### src/rtl/pipe_adder_pkg.sv
// Shared arithmetic helpers for the MIPS datapath: chunk sizing, parameter
// sanity check and the per-stage flag bundle carried down the adder pipe.
package mips_arith_pkg;

    function automatic int chunk_w(input int width, input int stages);
        return (stages > 0) ? (width / stages) : width;
    endfunction

    function automatic bit split_ok(input int width, input int stages);
        return (stages >= 1) && (width % stages == 0);
    endfunction

    typedef struct packed {
        logic valid;
        logic carry;
        logic a_msb;
        logic b_msb;
    } stage_flags_t;

endpackage

### src/rtl/pipe_adder_chunk.sv
// One carry-chain segment: CW-bit a + b + cin with carry out.
module adder_chunk #(
    parameter int CW = 8
) (
    input  logic [CW-1:0] a,
    input  logic [CW-1:0] b,
    input  logic          cin,
    output logic [CW-1:0] s,
    output logic          cout
);

    assign {cout, s} = {1'b0, a} + {1'b0, b} + {{CW{1'b0}}, cin};

endmodule

### src/rtl/pipe_adder.sv
// Pipelined adder/subtractor: the carry chain is split into STAGES registered
// chunks with a valid/ready handshake whose ready chain collapses bubbles.
module pipe_adder
    import mips_arith_pkg::*;
#(
    parameter int WIDTH  = 32,
    parameter int STAGES = 4
) (
    input  logic             clk,
    input  logic             rst,
    input  logic             in_valid,
    output logic             in_ready,
    input  logic [WIDTH-1:0] a,
    input  logic [WIDTH-1:0] b,
    input  logic             sub,
    output logic             out_valid,
    input  logic             out_ready,
    output logic [WIDTH-1:0] sum,
    output logic             carry_out,
    output logic             overflow
);

    localparam int CW = chunk_w(WIDTH, STAGES);

    if (!split_ok(WIDTH, STAGES)) begin : g_bad_split
        $error("pipe_adder: STAGES must be >= 1 and divide WIDTH");
    end

    logic         [STAGES-1:0]            stage_valid;
    logic         [STAGES-1:0]            load;
    stage_flags_t [STAGES-1:0]            flags_q;
    logic         [STAGES-1:0][WIDTH-1:0] a_q;
    logic         [STAGES-1:0][WIDTH-1:0] b_q;
    logic         [STAGES-1:0][WIDTH-1:0] res_q;

    always_comb begin
        stage_valid = '0;
        for (int unsigned i = 0; i < STAGES; i++) begin
            stage_valid[i] = flags_q[i].valid;
        end
    end

    // Unrolled form of load[k] = !v[k] || load[k+1]: a stage may load when the
    // consumer is ready or any stage at or after it holds a bubble.
    always_comb begin
        load = '0;
        for (int unsigned i = 0; i < STAGES; i++) begin
            load[i] = out_ready;
            for (int unsigned j = i; j < STAGES; j++) begin
                if (!stage_valid[j]) begin
                    load[i] = 1'b1;
                end
            end
        end
    end

    assign in_ready = load[0];

    for (genvar k = 0; k < STAGES; k++) begin : g_stage
        logic [WIDTH-1:0] a_in;
        logic [WIDTH-1:0] b_in;
        logic [WIDTH-1:0] res_in;
        logic [WIDTH-1:0] res_next;
        logic             cin;
        logic             v_in;
        logic             a_msb_in;
        logic             b_msb_in;
        logic [CW-1:0]    chunk_s;
        logic             chunk_c;

        if (k == 0) begin : g_head
            assign a_in     = a;
            assign b_in     = sub ? ~b : b;
            assign res_in   = '0;
            assign cin      = sub;
            assign v_in     = in_valid;
            assign a_msb_in = a[WIDTH-1];
            assign b_msb_in = b_in[WIDTH-1];
        end else begin : g_body
            assign a_in     = a_q[k-1];
            assign b_in     = b_q[k-1];
            assign res_in   = res_q[k-1];
            assign cin      = flags_q[k-1].carry;
            assign v_in     = flags_q[k-1].valid;
            assign a_msb_in = flags_q[k-1].a_msb;
            assign b_msb_in = flags_q[k-1].b_msb;
        end

        adder_chunk #(
            .CW(CW)
        ) u_chunk (
            .a   (a_in[k*CW +: CW]),
            .b   (b_in[k*CW +: CW]),
            .cin (cin),
            .s   (chunk_s),
            .cout(chunk_c)
        );

        always_comb begin
            res_next               = res_in;
            res_next[k*CW +: CW]   = chunk_s;
        end

        always_ff @(posedge clk) begin
            if (rst) begin
                flags_q[k] <= '0;
                a_q[k]     <= '0;
                b_q[k]     <= '0;
                res_q[k]   <= '0;
            end else if (load[k]) begin
                flags_q[k].valid <= v_in;
                flags_q[k].carry <= chunk_c;
                flags_q[k].a_msb <= a_msb_in;
                flags_q[k].b_msb <= b_msb_in;
                a_q[k]           <= a_in;
                b_q[k]           <= b_in;
                res_q[k]         <= res_next;
            end
        end
    end

    // Already-consumed low chunks and the last stage's operand copy are dead.
    logic unused_skew_bits;
    assign unused_skew_bits = ^{a_q, b_q};

    assign out_valid = flags_q[STAGES-1].valid;
    assign sum       = res_q[STAGES-1];
    assign carry_out = flags_q[STAGES-1].carry;
    assign overflow  = (flags_q[STAGES-1].a_msb == flags_q[STAGES-1].b_msb) &&
                       (sum[WIDTH-1] != flags_q[STAGES-1].a_msb);

endmodule

### config.mk
export PLATFORM = asap7
export DESIGN_NAME = pipe_adder
export DESIGN_NICKNAME = d
export VERILOG_FILES = /design/src/rtl/pipe_adder_pkg.sv /design/src/rtl/pipe_adder_chunk.sv /design/src/rtl/pipe_adder.sv
export SDC_FILE = /design/constraint.sdc
export NUM_CORES = 1
export LEC_CHECK = 0
export BUFFER_PORTS_ARGS = -buffer_cell BUFx2_ASAP7_75t_R
export CORE_UTILIZATION = 54
export CORNER = TC
export DETAILED_ROUTE_END_ITERATION = 12
export GPL_TIMING_DRIVEN = 0
export PLACE_DENSITY = 0.89
export RECOVER_POWER = 25
export SLEW_MARGIN = 20
export SYNTH_ARGS = -nofsm -noshare
export SYNTH_HDL_FRONTEND = slang
export SYNTH_HIERARCHICAL = 1
export SYNTH_MINIMUM_KEEP_SIZE = 0
export SYNTH_SLANG_ARGS = --single-unit
### constraint.sdc
# times in ps, capacitances in fF
create_clock -name clk -period 397 [get_ports clk]
set_input_delay 99.25 -clock clk [delete_from_list [all_inputs] [get_ports clk]]
set_output_delay 99.25 -clock clk [all_outputs]
set_load 10 [all_outputs]
==> results by group, run 1 <==
Timing
  – TNS Setup: 0 ps
  – Endpoints failing hold: 0
  – Final setup viols: 0
  – Final WS setup: between 10 and 15 ps
  – Actual slew at the worst max-slew pin: 66.08 ps
  – RSZ-0062 raised after global routing: false
  – Layout Skew: 10.18 ps
  – Final min period: between 300 and 400 ps
  – FMAX: ~2.6 GHz
  – Worst slew margin: slightly below 80%
  – Max-slew violations: 0
  – Final Cycle Share: between 90% and 100%
  – Hold WS: 24.10 ps

Yosys
  – Cells after Synth: slightly below 1,000
  – Yosys reg bits: ~190
  – Largest cells by area after synthesis: DFFHQNx1 41%, OA211x2 11%, OA21x2 8.9%, XOR2x2 7.6%, NAND2x1 6.1%
  – Sequential area share after synthesis: approximately two fifths
  – Commonest cells in the netlist: 186 x DFFHQNx1, 169 x INVx1, 129 x OA211x2
  – Mapped Nets: roughly 1,100
  – Most frequent cell after synthesis: DFFHQNx1
  – Leading area contributor after synthesis: DFFHQNx1
  – Dominant synthesized flop cell: DFFHQNx1
  – Synth top area share: between 40% and 50%
  – Synthesized area: between 100 and 150 um^2
  – Syn Area/Cell: 0.1323 um^2
  – Ys async rst share: 0%
  – Synth warnings: 36
  – Synth cell types: 35

Global routing
  – GR Overflow Total: 0
  – Pin count of the biggest net entering global routing: 20
  – First-pass GRT wire length: 3.741 mm
  – GR Util All Layers: 9.371%
  – Vias in the first global route: 8,034

Placed design
  – IO buf count: approximately 100
  – Worst slack, placed: -59.17 ps
  – Hpwl dp: about 1.8 mm
  – RePlAce Congestion: 0.5590

Route
  – M2 wire length: a little under 900 um
  – Residual DRC count: 0
  – Routed len/inst: between 1.5 and 2 um
  – Vias: roughly 8,500
  – DRT antenna net count: 0
  – First DRT Iteration DRCs: roughly 220
  – Vias per inst: about 7
  – Routed wl M3: around 1.2 mm
  – M4 wire len: 234 um
  – Total wire length: 2.358 mm
  – Pre-antenna DRT Iters: 4

Floorplanning
  – Die H: between 15 and 20 um
  – Initial Util: ~55%
  – IO Pins: between 100 and 150
  – Die extent in x: ~18 um
  – Core ar.: approximately 240 um^2
  – Row cnt: 57
  – Die Area: slightly above 300 um^2

Final layout
  – Multi-input gate area: 64.87 um^2
  – Fillers: 1,089
  – Layout cell share with drive strength beyond 1: 55.05%
  – Diodes inserted: 0
  – Nets: 1,203
  – Reg area: ~54 um^2
  – Post-Route Utilization: between 60% and 70%
  – Area grow syn2layout: 14.62%

Setup path
  – Crit path max fanout: 16
  – Setup CP Type: reg -> out
  – R2R cell count: 11
  – Reg2Reg Capture Point: sum[30]$_SDFFE_PP0P_
  – Worst EP arrival: between 200 and 300 ps
  – Worst R2R Start: g_stage[3].b_in[24]$_SDFFE_PP0P_
  – Setup crit start kind: flop
  – CP required: about 300 ps
  – CP Capture Type: primary output
  – Crit path from: out_valid$_SDFFE_PP0P_
  – Worst setup endpoint: in_ready
  – Reg-to-reg slack, setup: between 40 and 50 ps

Job
  – Maximum Capacitance Violations: 0

CTS
  – CTS Buffer Depth: 2
  – CTS buffer count: 17
  – Worst-path clk slew: around 18 ps
  – Clock Latency Late Sink: around 90 ps
  – CTS tree: done
  – Hold Buf Count CTS: 0
  – Clock Sinks: between 150 and 200
  – H-tree levels: 4
  – Clock root cell: BUFx4

Power and ir drop
  – Power Density: around 9100 nW/um^2
  – Lkg Pwr: ~150 nW
  – IR drop worst, VDD: 4.143 mV

Status
  – Run status: finished clean

Hold path
  – Hold WC Path Type: in -> reg
==> what timing repair did <==
item,CTS,global route
setup buffers,5,5
pin swaps,1,1
resized for setup,6,2
endpoints found under the setup margin,1,1
endpoints found under the hold margin,0,0
==> how the worst min path moves through the flow <==
stage                                 start                           end  depth (start not counted)
2_1_floorplan  g_stage[2].v_in$_SDFFE_PP0P_  g_stage[3].v_in$_SDFFE_PP0P_                          1
3_3_place_gp   g_stage[2].v_in$_SDFFE_PP0P_  g_stage[3].v_in$_SDFFE_PP0P_                          1
3_5_place_dp   g_stage[2].v_in$_SDFFE_PP0P_  g_stage[3].v_in$_SDFFE_PP0P_                          1
4_1_cts                                 rst        out_valid$_SDFFE_PP0P_                          2
5_1_grt                                 rst        out_valid$_SDFFE_PP0P_                          2
6_report                                rst        out_valid$_SDFFE_PP0P_                          2
==> state kept, by name, indices dropped and copies added (netlist names) <==
| signal | flops |
|---|---|
| g_stage.b_msb_in | 3 |
| g_stage.a_in | 45 |
| carry_out | 1 |
| g_stage.res_in | 48 |
| out_valid | 1 |
| flags_q | 2 |
| g_stage.v_in | 3 |
| sum | 32 |
| g_stage.a_msb_in | 3 |
| g_stage.cin | 3 |
| g_stage.b_in | 45 |
==> worst max-delay path, cell delays in order (launching register included) <==
cell	delay, ps
DFFHQNx2	62
OR4x2	51
NOR2x2	20
INVx3	13
BUFx12f	21
BUFx12f	24
==> cell type report <==
class	count	area share (%)
well taps	114	2.205
clock inverters	8	1.189
plain buffers	60	3.075
flip-flops and latches	186	35.98
multi-input cells	572	43.02
inverters	175	5.174
clock buffers	24	3.655
repair buffers	114	5.696
==> cells in the final DEF, fill, tap and decap left out, drive strengths merged <==
| master | Yosys | final |
|---|---|---|
| AND2 | 22 | 22 |
| AND3 | 8 | 8 |
| AND4 | 3 | 3 |
| AO21 | 13 | 13 |
| AO32 | 1 | 1 |
| AOI21 | 6 | 6 |
| AOI211 | 6 | 6 |
| AOI221 | 1 | 1 |
| BUF | 61 | 198 |
| CKINVDC | 0 | 4 |
| DFFHQN | 186 | 186 |
| FA | 8 | 8 |
| INV | 175 | 179 |
| MAJ | 27 | 27 |
| NAND2 | 92 | 92 |
| NOR2 | 9 | 9 |
| NOR3 | 1 | 1 |
| OA21 | 115 | 115 |
| OA211 | 129 | 129 |
| OR2 | 42 | 42 |
| OR3 | 7 | 7 |
| OR4 | 4 | 4 |
| XNOR2 | 14 | 14 |
| XOR2 | 64 | 64 |
==> report_power, final <==
group	total [mW]	internal, mW	switching, mW
Clock	0.532	0.309	0.223
Combinational	0.222	0.119	0.103
Sequential	0.617	0.600	0.0163
==> stage by stage <==
step                      power, mW  std cells  cell area, um^2
final                         1.370       1253            150.8
after global routing          1.397       1253            150.8
after CTS                     1.371       1248            150.3
after detailed placement     0.8569       1212            142.5
after global placement       0.8536       1212            142.5
after floorplan              0.8194        994            131.6
==> cell families after synthesis <==
logic type,after synthesis,synth area share (%)
xor gates and xnor gates,78,9.554
AOI/OAI and AO/OA,271,22.80
DFF,186,41.23
and+or+nand+nor,188,12.98
buffers and inverters,236,9.466
adders and majority gates,35,3.968
==> per-layer routing <==
| layer | global-route usage (%) | share of wire, % | up-vias |
|---|---|---|---|
| M7 | 0 | 0 | - |
| M6 | 0 | 0 | 0 |
| M5 | 2.460 | 2.8 | 2 |
| M4 | 2.505 | 9.9 | 69 |
| M3 | 19.91 | 50 | 419 |
| M2 | 20.67 | 37 | 4590 |
| M1 | - | - | 3466 |
Power figures use the tool's default switching activity.
==> run 2, diff against run 1 <==
--- a/config.mk
+++ b/config.mk
@@ -9,9 +9,9 @@
 export CORE_UTILIZATION = 54
 export CORNER = TC
 export DETAILED_ROUTE_END_ITERATION = 12
-export GPL_TIMING_DRIVEN = 0
-export PLACE_DENSITY = 0.89
+export PLACE_DENSITY = 0.77
 export RECOVER_POWER = 25
+export SKIP_CTS_REPAIR_TIMING = 1
 export SLEW_MARGIN = 20
 export SYNTH_ARGS = -nofsm -noshare
 export SYNTH_HDL_FRONTEND = slang
==> results by group, run 2 (synthesized netlist as in run 1, its figures left out) <==
Floorplanning
  – Core ar.: 239.3 um^2 (unchanged)
  – Die extent in x: 17.61 um (unchanged)
  – Initial Util: 54.96% (unchanged)
  – Row cnt: 57 (unchanged)
  – Die H: 17.61 um (unchanged)
  – IO Pins: 105 (unchanged)
  – Die Area: 310.0 um^2 (unchanged)

Setup path
  – Setup crit start kind: flop (unchanged)
  – CP required: 298 ps (about the same)
  – Crit-path cells: OR4x1 -> NOR2x2 -> INVx2 -> BUFx2 (was OR4x2 -> NOR2x2 -> INVx3 -> BUFx12f -> BUFx12f)
  – Setup CP Type: reg -> out (unchanged)
  – Crit-path max cell delay: 76 ps (was 62 ps)
  – Crit path max-delay family: flip-flops (was simple AND/OR/NAND/NOR gates)
  – Worst EP arrival: 280 ps (was 287 ps)
  – Crit-path slowest cell: DFFHQNx2 (unchanged)
  – Reg-to-reg slack, setup: 33 ps (was 42 ps)
  – Crit path max fanout: 6 (was 16)
  – Crit path buf inv count: 2 (was 3)
  – CP Capture Type: primary output (unchanged)

Power and ir drop
  – Lkg Pwr: 136.9 nW (was 145.0 nW)
  – Power Density: 8874 nW/um^2 (was 9088 nW/um^2)
  – IR drop worst, VDD: 3.492 mV (was 4.143 mV)

CTS
  – CTS buffer count: 17 (unchanged)
  – CTS tree: done (unchanged)
  – Worst-path clk slew: 19 ps (was 18 ps)
  – CTS Buffer Depth: 2 (unchanged)
  – Clock Sinks: 186 (unchanged)
  – Clock Latency Late Sink: 86 ps (was 90 ps)
  – H-tree levels: 4 (unchanged)
  – Clock root cell: BUFx4 (unchanged)

Route
  – Total wire length: 2.028 mm (was 2.358 mm)
  – M2 wire length: 923 um (was 872 um)
  – Vias: 7,919 (was 8,546)
  – Routed len/inst: 1.683 um (was 1.882 um)
  – Vias per inst: 6.572 (was 6.820)
  – Residual DRC count: 0 (unchanged)
  – M4 wire len: 134 um (was 234 um)
  – Routed wl M3: 910 um (was 1.185 mm)
  – DRT antenna net count: 0 (unchanged)
  – First DRT Iteration DRCs: 174 (was 221)
  – Pre-antenna DRT Iters: 4 (unchanged)
  – DR top layer: M5

Final layout
  – Area grow syn2layout: 11.33% (was 14.62%)
  – Layout cell share with drive strength beyond 1: 52.98% (was 55.05%)
  – Commonest non-fill, non-tap cells in the layout: 185 x DFFHQNx1, 169 x INVx1, 129 x OA211x2, 115 x OA21x2, 108 x BUFx2 (was 185 x DFFHQNx1, 169 x INVx1, 164 x BUFx2, 129 x OA211x2, 115 x OA21x2)
  – Most common cell after layout, fill and taps aside: DFFHQNx1 (unchanged)
  – Final instance area: 146.4 um^2 (was 150.8 um^2)
  – Nets: 1,155 (was 1,203)
  – Post-Route Utilization: 61.18% (was 62.99%)
  – Max reg flops: 48 (unchanged)
  – Diodes inserted: 0 (unchanged)

Global routing
  – Pin count of the biggest net entering global routing: 77 (was 20)
  – Vias in the first global route: 7,293 (was 8,034)
  – GR Util All Layers: 8.244% (was 9.371%)
  – First-pass GRT wire length: 3.369 mm (was 3.741 mm)
  – GR Overflow Total: 0 (unchanged)

Placed design
  – DP Area: 140.1 um^2 (was 142.5 um^2)
  – Worst slack, placed: -8.647 ps (was -59.17 ps)
  – Hpwl dp: 1.504 mm (was 1.833 mm)
  – RePlAce Congestion: 0.5538 (was 0.5590)
  – IO buf count: 104 (unchanged)

Job
  – Maximum Capacitance Violations: 0 (unchanged)

Status
  – Run status: finished clean (unchanged)

Timing
  – Hold WS: 25.83 ps (was 24.10 ps)
  – Worst slew margin: 0.8196% (was 79.35%)
  – RSZ-0062 raised after global routing: false (unchanged)
  – TNS Setup: 0 ps (unchanged)
  – Final min period: 379.2 ps (was 386.5 ps)
  – FMAX: 2.637 GHz (was 2.587 GHz)
  – Layout Skew: 5.913 ps (was 10.18 ps)
  – Endpoints failing hold: 0 (unchanged)
  – Final WS setup: 17.82 ps (was 10.52 ps)
  – Final setup viols: 0 (unchanged)
  – Max-slew violations: 0 (unchanged)
  – Actual slew at the worst max-slew pin: 317.4 ps (was 66.08 ps)
  – Final Cycle Share: 95.51% (was 97.35%)

Hold path
  – Hold WC Path Type: in -> reg (unchanged)
[run 2: cell count changes in the layout (fill, tap and decap cells not counted), sizes merged]
cell and change:
INV +3, CKINVDC +1, BUF -52
[run 2: layer usage]
metal  GRT usage, %  vias to the layer above
M5            2.288                        0
M1                -                     3369
M6                0                        0
M2            20.87                     4215
M7                0                        -
M4            2.582                       59
M3            14.92                      276
[run 2: layout make-up]
class,count,area (um^2)
Fill cell,1251,92.90
Multi-Input combinational cell,572,64.85
Sequential cell,186,54.25
Timing Repair Buffer,126,9.681
Inverter,175,7.786
Clock buffer,20,4.039
Tap cell,114,3.324
Clock inverter,12,2.508
[run 2: final timing paths]
kind,cells past startpoint,end,from
max,4,in_ready,out_valid$_SDFFE_PP0P_
min,2,out_valid$_SDFFE_PP0P_,rst
max reg2reg,4,g_stage[2].b_in[25]$_SDFFE_PP0P_,out_valid$_SDFFE_PP0P_
min reg2reg,1,out_valid$_SDFFE_PP0P_,g_stage[3].v_in$_SDFFE_PP0P_
[run 2: power breakdown]
group	switching [mW]	internal [mW]	leakage (nW)
registers	0.0164	0.600	41.8
logic	0.0995	0.120	87.2
clock network	0.231	0.233	7.91
total	0.347	0.953	137
[run 2: through the flow]
step / power [mW] / cells
after floorplan: 0.8194 / 994
after global placement: 0.8535 / 1173
after detailed placement: 0.8559 / 1173
after CTS: 1.306 / 1205
after global routing: 1.332 / 1205
final: 1.300 / 1205
==> run 3, diff against run 2 <==
--- a/config.mk
+++ b/config.mk
@@ -6,10 +6,13 @@
 export NUM_CORES = 1
 export LEC_CHECK = 0
 export BUFFER_PORTS_ARGS = -buffer_cell BUFx2_ASAP7_75t_R
-export CORE_UTILIZATION = 54
+export CELL_PAD_IN_SITES_DETAIL_PLACEMENT = 0
+export CELL_PAD_IN_SITES_GLOBAL_PLACEMENT = 1
+export CORE_UTILIZATION = 43
 export CORNER = TC
+export CTS_CLUSTER_DIAMETER = 40
 export DETAILED_ROUTE_END_ITERATION = 12
-export PLACE_DENSITY = 0.77
+export PLACE_DENSITY = 0.76
 export RECOVER_POWER = 25
 export SKIP_CTS_REPAIR_TIMING = 1
 export SLEW_MARGIN = 20
==> results by group, run 3 (synthesized netlist as in run 1, its figures left out) <==
Timing
  – Endpoints failing hold: 0 (unchanged)
  – Final setup viols: 0 (unchanged)
  – Final WS setup: 24.00 ps (was 17.82 ps)
  – Final min period: 373.0 ps (was 379.2 ps)
  – Actual slew at the worst max-slew pin: 323.9 ps (was 317.4 ps)
  – Layout Skew: 7.121 ps (was 5.913 ps)
  – Final Cycle Share: 93.96% (was 95.51%)
  – FMAX: 2.681 GHz (was 2.637 GHz)
  – RSZ-0062 raised after global routing: false (unchanged)
  – Hold WS: 28.80 ps (was 25.83 ps)
  – Max-slew violations: 27 (was 0)
  – Worst slew margin: -1.224% (was 0.8196%)

Global routing
  – First-pass GRT wire length: 3.503 mm (was 3.369 mm)
  – M4 GRT Util: 1.899% (was 2.582%)
  – Vias in the first global route: 7,132 (was 7,293)
  – Most Used Layer, Global Route: M2 (unchanged)
  – GR Util All Layers: 7.000% (was 8.244%)
  – Pin count of the biggest net entering global routing: 77 (unchanged)
  – GR Util M3: 12.29% (was 14.92%)
  – GR Overflow Total: 0 (unchanged)
  – GR Util M2: 18.19% (was 20.87%)

Floorplanning
  – Row cnt: 64 (was 57)
  – Die extent in x: 19.49 um (was 17.61 um)
  – Die H: 19.49 um (was 17.61 um)
  – Initial Util: 43.64% (was 54.96%)
  – Die Area: 379.9 um^2 (was 310.0 um^2)
  – IO Pins: 105 (unchanged)
  – Core ar.: 301.4 um^2 (was 239.3 um^2)

Route
  – Vias per inst: 6.506 (was 6.572)
  – Vias: 7,905 (was 7,919)
  – DRT antenna net count: 0 (unchanged)
  – Pre-antenna DRT Iters: 4 (unchanged)
  – Residual DRC count: 0 (unchanged)
  – First DRT Iteration DRCs: 260 (was 174)
  – Routed len/inst: 1.759 um (was 1.683 um)
  – Total wire length: 2.137 mm (was 2.028 mm)

CTS
  – Clock Sinks: 186 (unchanged)
  – Clock root cell: BUFx4 (unchanged)
  – CTS Buffer Depth: 2 (unchanged)
  – H-tree levels: 4 (unchanged)
  – Worst-path clk slew: 18 ps (was 19 ps)
  – CTS buffer count: 17 (unchanged)
  – CTS tree: done (unchanged)
  – Clock Latency Late Sink: 87 ps (was 86 ps)

Power and ir drop
  – Lkg Pwr: 137.8 nW (was 136.9 nW)
  – PnR Total Power: 1.371 mW (was 1.300 mW)
  – Power Density: 9317 nW/um^2 (was 8874 nW/um^2)
  – IR drop worst, VDD: 3.042 mV (was 3.492 mV)

Setup path
  – Setup crit start kind: flop (unchanged)
  – Worst EP arrival: 274 ps (was 280 ps)
  – CP Capture Type: primary output (unchanged)
  – Crit path max fanout: 4 (was 6)
  – CP required: 298 ps (about the same)
  – Setup CP Type: reg -> out (unchanged)

Placed design
  – RePlAce Congestion: 0.5414 (was 0.5538)
  – Worst slack, placed: -9.045 ps (was -8.647 ps)
  – Cell Count Post-Placement: 1,181 (was 1,173)
  – IO buf count: 104 (unchanged)
  – Hpwl dp: 1.545 mm (was 1.504 mm)

Job
  – Maximum Capacitance Violations: 0 (unchanged)

Final layout
  – Fillers: 1,584 (was 1,251)
  – Commonest non-fill, non-tap cells in the layout: 185 x DFFHQNx1, 168 x INVx1, 129 x OA211x2, 115 x OA21x2, 111 x BUFx2 (was 185 x DFFHQNx1, 169 x INVx1, 129 x OA211x2, 115 x OA21x2, 108 x BUFx2)
  – Final Non-Filler Cells: 1,215 (was 1,205)
  – Max reg flops: 48 (unchanged)
  – Nets: 1,151 (was 1,155)
  – Most common cell after layout, fill and taps aside: DFFHQNx1 (unchanged)
  – Area grow syn2layout: 11.89% (was 11.33%)
  – Reg area: 54.25 um^2 (unchanged)
  – Diodes inserted: 0 (unchanged)
  – Post-Route Utilization: 48.83% (was 61.18%)
  – Multi-input gate area: 64.85 um^2 (unchanged)
  – Layout cell share with drive strength beyond 1: 52.90% (was 52.98%)

Status
  – Violated checks: slew limit
  – Run status: finished, violations left (was finished clean)

Hold path
  – Hold WC Path Type: in -> reg (unchanged)
[run 3: cell types whose count changed in the layout (fill, tap and decap cells not counted), moves of 2 or more]
cell / delta
BUFx2: +3
BUFx24: +3
BUFx3: -6
BUFx4f: -2
CKINVDCx6p67: -3
INVx3: +2
INVx6: -2
[run 3: worst max-delay path: stages (launching register included)]
cell and delay, ps:
DFFHQNx1 67, OR4x1 54, NOR2x2 16, INVx2 13
BUFx2 37
[run 3: report_power, final]
group          internal [mW]  switching, mW
registers              0.600         0.0165
logic                  0.119         0.0988
clock network          0.305          0.232
total                   1.02          0.348
[run 3: cell type report]
class | count | share of cell area [%]
clock buffer | 22 | 3.616
clock inverter | 10 | 1.347
inverter | 175 | 5.310
multi-input combinational | 572 | 44.06
sequential | 186 | 36.86
tap | 128 | 2.536
timing repair buffer | 122 | 6.270
[run 3: path summary, 6_finish.rpt]
path	from	cells past startpoint	slack (ps)	end
worst min-delay path	rst	2	29	out_valid$_SDFFE_PP0P_
worst max-delay path	g_stage[3].v_in$_SDFFE_PP0P_	4	24	in_ready
worst max register to register	g_stage[3].v_in$_SDFFE_PP0P_	4	37	g_stage[2].cin$_SDFFE_PP0P_
worst min register to register	g_stage[2].v_in$_SDFFE_PP0P_	1	55	g_stage[3].v_in$_SDFFE_PP0P_
[run 3: per-stage QoR]
stage,area (um^2),setup TNS [ps]
CTS,147.3,0
global placement,140.0,-5.336
finish,147.2,0
detailed placement,140.0,-9.045
global route,147.2,0
floorplan,131.6,0
[run 3: metal layers]
layer | vias up | routed length (um) | part of all wire [%]
M2 | 4187 | 1029 | 48
M5 | 0 | 65 | 3.0
M6 | 0 | 0 | 0
M1 | 3363 | - | -
M4 | 60 | 120 | 5.6
M3 | 295 | 922 | 43
M7 | - | 0 | 0
